<file path="config.mk">
export PLATFORM = asap7
export DESIGN_NAME = digital_clock_pro
export DESIGN_NICKNAME = d
export VERILOG_FILES = /design/src/rtl/digital_clock_pro.sv
export SDC_FILE = /design/constraint.sdc
export NUM_CORES = 1
export LEC_CHECK = 0
export BUFFER_PORTS_ARGS = -buffer_cell BUFx2_ASAP7_75t_R
export CAP_MARGIN = 20
export CORE_AREA = 3 3 12.9 13.1
export CORNER = WC
export CTS_CLUSTER_DIAMETER = 8
export DETAILED_ROUTE_END_ITERATION = 16
export DIE_AREA = 0 0 15.9 16.1
export PLACE_DENSITY = 0.78
export SKIP_LAST_GASP = 1
export SLEW_MARGIN = 20
export SYNTH_ARGS = -nofsm -noshare
export SYNTH_HDL_FRONTEND = slang
export SYNTH_SLANG_ARGS = --single-unit
</file>
<file path="constraint.sdc">
# times in ps, capacitances in fF
create_clock -name clk -period 980 [get_ports clk]
set_input_delay 98 -clock clk [delete_from_list [all_inputs] [get_ports clk]]
set_output_delay 98 -clock clk [all_outputs]
set_load 2 [all_outputs]
</file>
<file path="src/rtl/digital_clock_pro.sv">
// Binary hh:mm:ss timekeeper with a run-gated prescaler, validated load and alarm.
// The BCD display digits are combinational, in either 24-hour or 12-hour form.
module digital_clock_pro #(
    parameter int CLOCK_FREQ = 50_000_000
) (
    input  logic       clk,
    input  logic       reset,
    input  logic       run,
    input  logic       mode_12h,
    input  logic       load,
    input  logic [4:0] load_hours,
    input  logic [5:0] load_minutes,
    input  logic [5:0] load_seconds,
    input  logic       alarm_en,
    input  logic [4:0] alarm_hours,
    input  logic [5:0] alarm_minutes,
    output logic [3:0] sec_ones,
    output logic [3:0] sec_tens,
    output logic [3:0] min_ones,
    output logic [3:0] min_tens,
    output logic [3:0] hour_ones,
    output logic [3:0] hour_tens,
    output logic       pm,
    output logic       tick,
    output logic       alarm_hit,
    output logic       load_err
);
    localparam int PW = (CLOCK_FREQ > 2) ? $clog2(CLOCK_FREQ) : 1;
    localparam logic [PW-1:0] PRESC_MAX = PW'(CLOCK_FREQ - 1);

    logic [PW-1:0] r_presc;
    logic [5:0]    r_sec;
    logic [5:0]    r_min;
    logic [4:0]    r_hr;
    logic          r_tick;
    logic          r_alarm_hit;
    logic          r_load_err;

    logic          w_wrap;
    logic          w_load_ok;
    logic          w_alarm_match;
    logic [5:0]    w_sec_nx;
    logic [5:0]    w_min_nx;
    logic [4:0]    w_hr_nx;
    logic [4:0]    w_disp_hr;
    logic [7:0]    w_sec_bcd;
    logic [7:0]    w_min_bcd;
    logic [7:0]    w_hr_bcd;

    assign w_wrap    = run && (r_presc == PRESC_MAX);
    assign w_load_ok = (load_hours <= 5'd23) && (load_minutes <= 6'd59) && (load_seconds <= 6'd59);

    // Time one second from now, with seconds -> minutes -> hours carries.
    always_comb begin
        w_sec_nx = (r_sec == 6'd59) ? 6'd0 : r_sec + 6'd1;
        w_min_nx = r_min;
        w_hr_nx  = r_hr;
        if (r_sec == 6'd59) begin
            w_min_nx = (r_min == 6'd59) ? 6'd0 : r_min + 6'd1;
            if (r_min == 6'd59) begin
                w_hr_nx = (r_hr == 5'd23) ? 5'd0 : r_hr + 5'd1;
            end
        end
    end

    // Out-of-range alarm settings can never equal an in-range time, so they never match.
    assign w_alarm_match = alarm_en && (w_hr_nx == alarm_hours) &&
                           (w_min_nx == alarm_minutes) && (w_sec_nx == 6'd0);

    always_ff @(posedge clk) begin
        if (reset) begin
            r_presc     <= '0;
            r_sec       <= 6'd0;
            r_min       <= 6'd0;
            r_hr        <= 5'd0;
            r_tick      <= 1'b0;
            r_alarm_hit <= 1'b0;
            r_load_err  <= 1'b0;
        end else if (load && w_load_ok) begin
            // A pending wrap in this cycle is discarded along with its tick and alarm.
            r_presc     <= '0;
            r_sec       <= load_seconds;
            r_min       <= load_minutes;
            r_hr        <= load_hours;
            r_tick      <= 1'b0;
            r_alarm_hit <= 1'b0;
            r_load_err  <= 1'b0;
        end else begin
            r_load_err  <= load;
            r_tick      <= w_wrap;
            r_alarm_hit <= w_wrap && w_alarm_match;
            if (run) begin
                r_presc <= w_wrap ? '0 : r_presc + 1'b1;
            end
            if (w_wrap) begin
                r_sec <= w_sec_nx;
                r_min <= w_min_nx;
                r_hr  <= w_hr_nx;
            end
        end
    end

    function automatic logic [7:0] to_bcd(input logic [5:0] v);
        logic [5:0] t;
        t = v / 6'd10;
        return {t[3:0], 4'(v - t * 6'd10)};
    endfunction

    always_comb begin
        w_disp_hr = r_hr;
        if (mode_12h) begin
            if (r_hr == 5'd0) begin
                w_disp_hr = 5'd12;
            end else if (r_hr > 5'd12) begin
                w_disp_hr = r_hr - 5'd12;
            end
        end
    end

    assign w_sec_bcd = to_bcd(r_sec);
    assign w_min_bcd = to_bcd(r_min);
    assign w_hr_bcd  = to_bcd({1'b0, w_disp_hr});

    assign sec_ones  = w_sec_bcd[3:0];
    assign sec_tens  = w_sec_bcd[7:4];
    assign min_ones  = w_min_bcd[3:0];
    assign min_tens  = w_min_bcd[7:4];
    assign hour_ones = w_hr_bcd[3:0];
    assign hour_tens = w_hr_bcd[7:4];
    assign pm        = (r_hr >= 5'd12);
    assign tick      = r_tick;
    assign alarm_hit = r_alarm_hit;
    assign load_err  = r_load_err;
endmodule

</file>
==> results of run 1 <==
-- layer usage --
layer	wire [um]	track usage [%]
M4	149	2.452
M2	453	11.86
M7	0	0
M6	0	0
M3	493	8.988
M5	52	1.858
-- power by group --
part           leakage (nW)  internal (mW)  switching, mW
combinational           547         0.0171         0.0140
sequential              120         0.0452        0.00392
clock                  20.6         0.0161         0.0151
-- worst reg2reg max path, stage by stage (launching register included) --
cell      delay (ps)
DFFHQNx1         117
OR4x1             65
OR5x1             73
OR4x1             60
OR3x1             72
BUFx2             86
OR3x1             66
OA211x2           55
AOI211x1          23
-- how the worst max path moves through the flow --
stage                                startpoint                        to  slack, ps  cells past startpoint
final                     r_sec[3]$_SDFFE_PP0P_               sec_ones[2]        270                      9
after global routing      r_min[3]$_SDFFE_PP0P_               min_ones[2]        241                      8
after CTS                 r_sec[3]$_SDFFE_PP0P_               sec_ones[2]        271                      9
after detailed placement                    run  r_presc[25]$_SDFFE_PP0P_        360                      8
after global placement                      run  r_presc[25]$_SDFFE_PP0P_        367                      8
after floorplan                             run  r_presc[25]$_SDFFE_PP0P_        415                      8
-- cell usage after synthesis (2+ instances only) --
master / number
DFFHQNx1: 46
AND3x1: 37
AND2x2: 28
FAx1: 2
OR3x1: 28
AOI21x1: 3
AO21x1: 27
AOI221x1: 2
OAI21x1: 15
NOR2x1: 19
AO221x1: 8
BUFx4f: 2
AO32x1: 4
MAJx2: 2
AND5x1: 2
NOR3x1: 2
OR2x2: 15
OR4x1: 11
NAND2x1: 28
OA21x2: 23
BUFx2: 34
XNOR2x2: 18
INVx1: 32
AND4x1: 9
BUFx3: 6
XOR2x2: 10
OA211x2: 11
OR5x1: 12
-- logic make-up (layout without fill, tap and decap cells) --
logic type	count (synthesis)	in the layout
other	1	4
xor gates and xnor gates	29	29
AOI/OAI and AO/OA	98	98
DFF	46	46
buffers and inverters	75	100
adders and majority gates	4	4
and+or+nand+nor	193	193
-- through the flow --
step	setup WS, ps	hold slack, ps	total power [mW]
detailed placement	360.1	97.96	0.08267
finish	269.6	27.21	0.1120
global placement	366.8	96.82	0.08235
CTS	270.5	26.19	0.1123
global route	240.6	22.50	0.1150
floorplan	415.2	93.80	0.07628
-- cell type report --
class / instances / share of cell area, %
flip-flops and latches: 46 / 23.62
repair buffers: 59 / 7.574
clock buffers: 7 / 1.772
inverters: 33 / 2.567
well taps: 72 / 3.697
tie cells: 4 / 0.3081
clock inverters: 1 / 0.1797
multi-input cells: 324 / 60.28
-- flip-flops by register name, indices dropped and copies added (netlist names) --
name	count
alarm_hit	1
load_err	1
r_hr	5
r_min	6
r_presc	26
r_sec	6
tick	1
==> impl_metrics.csv, run 1 <==
group,metric,value,unit
status,status,"finished clean",
clocking,cts_buffer_depth,2,
worst_setup_path,critPathLaunchType,"register",
worst_setup_path,reg2reg_to,"r_min[2]$_SDFFE_PP0P_",
synthesis,synthTopCellsByArea,"DFFHQNx1 (26%), AND3x1 (6.2%), XNOR2x2 (5.5%)",
floorplan,die_h,16.10,um
timing,max_freq,1.408,GHz
placement,place_inst,538,
synthesis,syn_inst,446,
worst_setup_path,slowest_delay,135,ps
drt,vias,4027,
worst_hold_path,hold_start,"load",
placement,io_buffers,57,
timing,timing.slew.headroom,27.08,%
global_route,grt_pass1_vias,3602,
placement,placed_area,55.68,um^2
timing,worst_slew_pin_slew,233.3,ps
synthesis,synth_area,52.39,um^2
drt,via_per_inst,7.375,
worst_setup_path,cp_num_buf_inv,2,
floorplan,dieArea,256.0,um^2
synthesis,synth_comb_area_leader,"simple AND/OR/NAND/NOR gates",
global_route,grt_pass1_wl,1746,um
synthesis,synth_fa_ha_area_share,1.280,%
clocking,cts_tree,"built",
timing,fin_tns_setup,0,ps
worst_setup_path,required,882,ps
floorplan,start_util,54.84,%
worst_setup_path,reg2reg_slack,342,ps
layout,regArea,13.41,um^2
worst_hold_path,min_to,"load_err$_SDFF_PP0_",
timing,post-route-min-period,710.4,ps
drt,routedWlPerCell,2.103,um
worst_hold_path,min_path_cells,2,
drt,drt_iter0_drc,113,
timing,finalSetupViolCount,0,
timing,finalHoldViolCount,0,
worst_setup_path,slowest_stage,"DFFHQNx1",
synthesis,synth.distinct_cells,38,
worst_setup_path,end_kind,"primary output",
clocking,numCtsBuffers,5,
synthesis,syn_avg_cell_area,0.1175,um^2
clocking,root_buffer,"BUFx2",
global_route,grt-ovfl-total,0,
drt,routed_wl,1148,um
layout,final_util,59.45,%
floorplan,io_pins,62,
layout,layout.nets,509,
worst_setup_path,crit_family,"flip-flops",
timing,drv_slew,0,
power_and_ir_drop,p_per_area,1973,mW/mm^2
synthesis,yosysWarnings,1,
drt,postRouteAntennaNets,0,
clocking,clock_sinks,46,
synthesis,synth_top_area_share,25.61,%
layout,instances_no_fill,546,
layout,design_area,56.79,um^2
synthesis,ys_async_sr_fraction,0,%
clocking,clk_latency,88,ps
worst_setup_path,r2r_cells,8,
placement,place.gp.congestion,0.5647,
power_and_ir_drop,irDropWorstVdd,843.8,uV
layout,syn_to_final_growth,8.405,%
timing,period_share,72.49,%
clocking,post-cts-setup-buffers,0,
floorplan,fp-row-count,36,
worst_setup_path,path_cells,"INVx1 > OR3x1 > OA21x2 > NOR2x1 > AO21x1 > AOI221x1 > AND2x2 > FAx1 > BUFx2",
clocking,clkTransAtPathRegs,70,ps
clocking,cts_hold_buf,0,
worst_hold_path,min_path_type,"in2reg",
worst_setup_path,crit_arrival,612,ps
clocking,post_cts_resized,0,
worst_setup_path,critical_path.max_fanout,8,
floorplan,core_area,95.53,um^2
layout,n_antenna_cell,0,
synthesis,yosys.area_share.simple,34.34,%
drt,drc,0,
synthesis,yosys.area.top_type,"DFFHQNx1",
floorplan,dieWidth,15.90,um
drt,first_pass_iters,4,
clocking,cts.htree.levels,2,
worst_setup_path,rr_startpoint,"r_presc[20]$_SDFFE_PP0P_",
global_route,grt_util_all_layers,5.131,%
layout,final_common_cell,"BUFx2",
layout,final_layout_size_suffix_gt1_share,37.76,%
layout,fillers,555,
flow_run,drv_cap,0,
synthesis,synth_compound_area_share,20.82,%
global_route,grt_max_degree,22,
layout,multi_input_area,34.23,um^2
synthesis,synth_flop_cell,"DFFHQNx1",
placement,dp_hpwl,890.5,um
layout,final_cell_mix,"BUFx2 (64), DFFHQNx1 (46), AND3x1 (37), INVx1 (32)",
synthesis,synth-seq-area-share,25.61,%
synthesis,ys_ff_latch,46,
worst_setup_path,critical_path_class,"reg2out",
synthesis,synthXorXnorAreaFrac,8.906,%
timing,fin_skew,11.45,ps
timing,rsz0062_at_grt,"false",
power_and_ir_drop,leakage,687.2,nW
No activity file was read; power rests on OpenSTA's default activity.
==> run 2: changes to the inputs <==
clock period = 705 ps   (was 980 ps; I/O delays follow)
==> impl_metrics.csv, run 2 (synthesized netlist as in run 1, its figures left out) <==
group,metric,value,unit
timing,finalHoldViolCount,0,
global_route,grt_pass1_vias,3797,
floorplan,start_util,54.84,%
global_route,grt_max_degree,21,
worst_hold_path,hold_start,"reset",
power_and_ir_drop,power,145.7,uW
floorplan,dieArea,256.0,um^2
global_route,grt-ovfl-total,0,
clocking,clkTransAtPathRegs,71,ps
worst_setup_path,required,635,ps
worst_setup_path,crit_arrival,603,ps
floorplan,dieWidth,15.90,um
worst_setup_path,critPathLaunchType,"register",
timing,drv_slew,0,
power_and_ir_drop,leakage,684.8,nW
drt,drc,0,
worst_hold_path,min_path_type,"in2reg",
floorplan,die_h,16.10,um
layout,largest_reg_flops,26,
floorplan,fp-row-count,36,
worst_setup_path,rr_startpoint,"r_presc[21]$_SDFFE_PP0P_",
timing,max_freq,1.486,GHz
placement,placed_area,55.99,um^2
worst_setup_path,cp_num_buf_inv,2,
power_and_ir_drop,irDropWorstVdd,992.5,uV
timing,finalSetupViolCount,0,
global_route,m3_usage,9.950,%
drt,drt_iter0_drc,119,
worst_setup_path,slowest_stage,"DFFHQNx1",
floorplan,io_pins,62,
worst_setup_path,critical_path_class,"reg2out",
layout,syn_to_final_growth,8.461,%
clocking,post-cts-setup-buffers,0,
worst_setup_path,path_depth,8,
timing,period_share,95.46,%
worst_setup_path,crit_start,"r_min[3]$_SDFFE_PP0P_",
global_route,grt_use_m4,2.499,%
timing,timing.slew.headroom,25.64,%
layout,layout.nets,514,
clocking,cts.htree.levels,2,
floorplan,core_area,95.53,um^2
worst_setup_path,path_cells,"INVx1 > NAND2x1 > OAI21x1 > AO21x1 > AOI221x1 > AND2x2 > FAx1 > BUFx2",
global_route,grt_util_all_layers,5.395,%
layout,fillers,533,
worst_hold_path,min_path_cells,2,
layout,reg.largest.list,"r_presc x26, r_min x6, r_sec x6",
drt,vias,4125,
clocking,clock_sinks,46,
global_route,grt_pass1_wl,1846,um
power_and_ir_drop,p_per_area,2565,mW/mm^2
worst_setup_path,critical_path.max_fanout,10,
timing,post-route-min-period,673.0,ps
clocking,cts_buffer_depth,2,
layout,final_util,59.48,%
global_route,busiest_layer,"M2",
layout,top_register,"r_presc",
clocking,cts_tree,"built",
drt,routed_wl,1181,um
flow_run,drv_cap,0,
layout,final_common_cell,"BUFx2",
global_route,use_m2,12.28,%
timing,rsz0062_at_grt,"false",
layout,design_area,56.82,um^2
drt,routedWlPerCell,2.143,um
clocking,post_cts_resized,0,
worst_setup_path,r2r_cells,8,
placement,io_buffers,57,
worst_setup_path,end_kind,"primary output",
placement,dp_hpwl,931.2,um
timing,worst_slew_pin_slew,238.0,ps
timing,fin_skew,9.785,ps
status,status,"finished clean",
placement,place.gp.congestion,0.5734,
layout,final_cell_mix,"BUFx2 (68), DFFHQNx1 (46), AND3x1 (37), INVx1 (32)",
clocking,numCtsBuffers,5,
clocking,clk_latency,88,ps
drt,postRouteAntennaNets,0,
drt,first_pass_iters,3,
clocking,root_buffer,"BUFx2",
worst_setup_path,crit_family,"flip-flops",
drt,via_per_inst,7.486,
layout,n_antenna_cell,0,
worst_setup_path,slowest_delay,134,ps
layout,final_layout_size_suffix_gt1_share,38.41,%
timing,fin_tns_setup,0,ps
==> run 2: timing repair <==
item / CTS / global route
endpoints found under the setup margin: 0 / 0
endpoints found under the hold margin: 1 / 0
hold buffers: 1 / 0
==> run 2: layer usage <==
metal | routed length [um] | vias up
M2 | 438 | 2175
M6 | 0 | 0
M1 | - | 1615
M3 | 531 | 296
M5 | 47 | 0
M4 | 164 | 39
M7 | 0 | -
==> run 2: worst paths after layout <==
path / endpoint / slack, ps
worst max-delay path: min_ones[2] / 32
worst min-delay path: r_min[4]$_SDFFE_PP0P_ / 8
worst max register to register: r_sec[4]$_SDFFE_PP0P_ / 93
worst min register to register: r_presc[3]$_SDFFE_PP0P_ / 96
==> run 2: area by class of cell <==
cell class / count / area, um^2 / area share, %
tap: 72 / 2.100 / 3.695
clock inverter: 2 / 0.1895 / 0.3336
timing repair buffer: 64 / 4.680 / 8.237
tie: 4 / 0.1750 / 0.3079
clock buffer: 6 / 0.5686 / 1.001
sequential: 46 / 13.41 / 23.61
inverter: 33 / 1.458 / 2.566
multi-input combinational: 324 / 34.23 / 60.25
==> run 2: worst register-to-register path: cells and delay by family, from the launching register on <==
kind	cells	stage delay (ps)
and+or+nand+nor	6	350
buffers and inverters	1	79
AOI/OAI and AO/OA	1	49
DFF	1	114
==> run 2: stage by stage <==
step / std cells / hold slack (ps) / setup slack, ps
2_1_floorplan: 449 / 73.36 / 146.9
3_3_place_gp: 542 / 97.35 / 114.8
3_5_place_dp: 542 / 97.44 / 109.6
4_1_cts: 551 / 4.827 / 31.66
5_1_grt: 551 / 2.749 / 0.4448
6_report: 551 / 7.874 / 32.00
==> run 2: report_power, final <==
group / total [mW] / leakage [nW] / switching, mW / internal (mW)
Sequential: 0.0671 / 120 / 0.00409 / 0.0629
Combinational: 0.0457 / 553 / 0.0211 / 0.0241
Clock: 0.0329 / 12.1 / 0.0210 / 0.0119
Total: 0.146 / 685 / 0.0462 / 0.0988
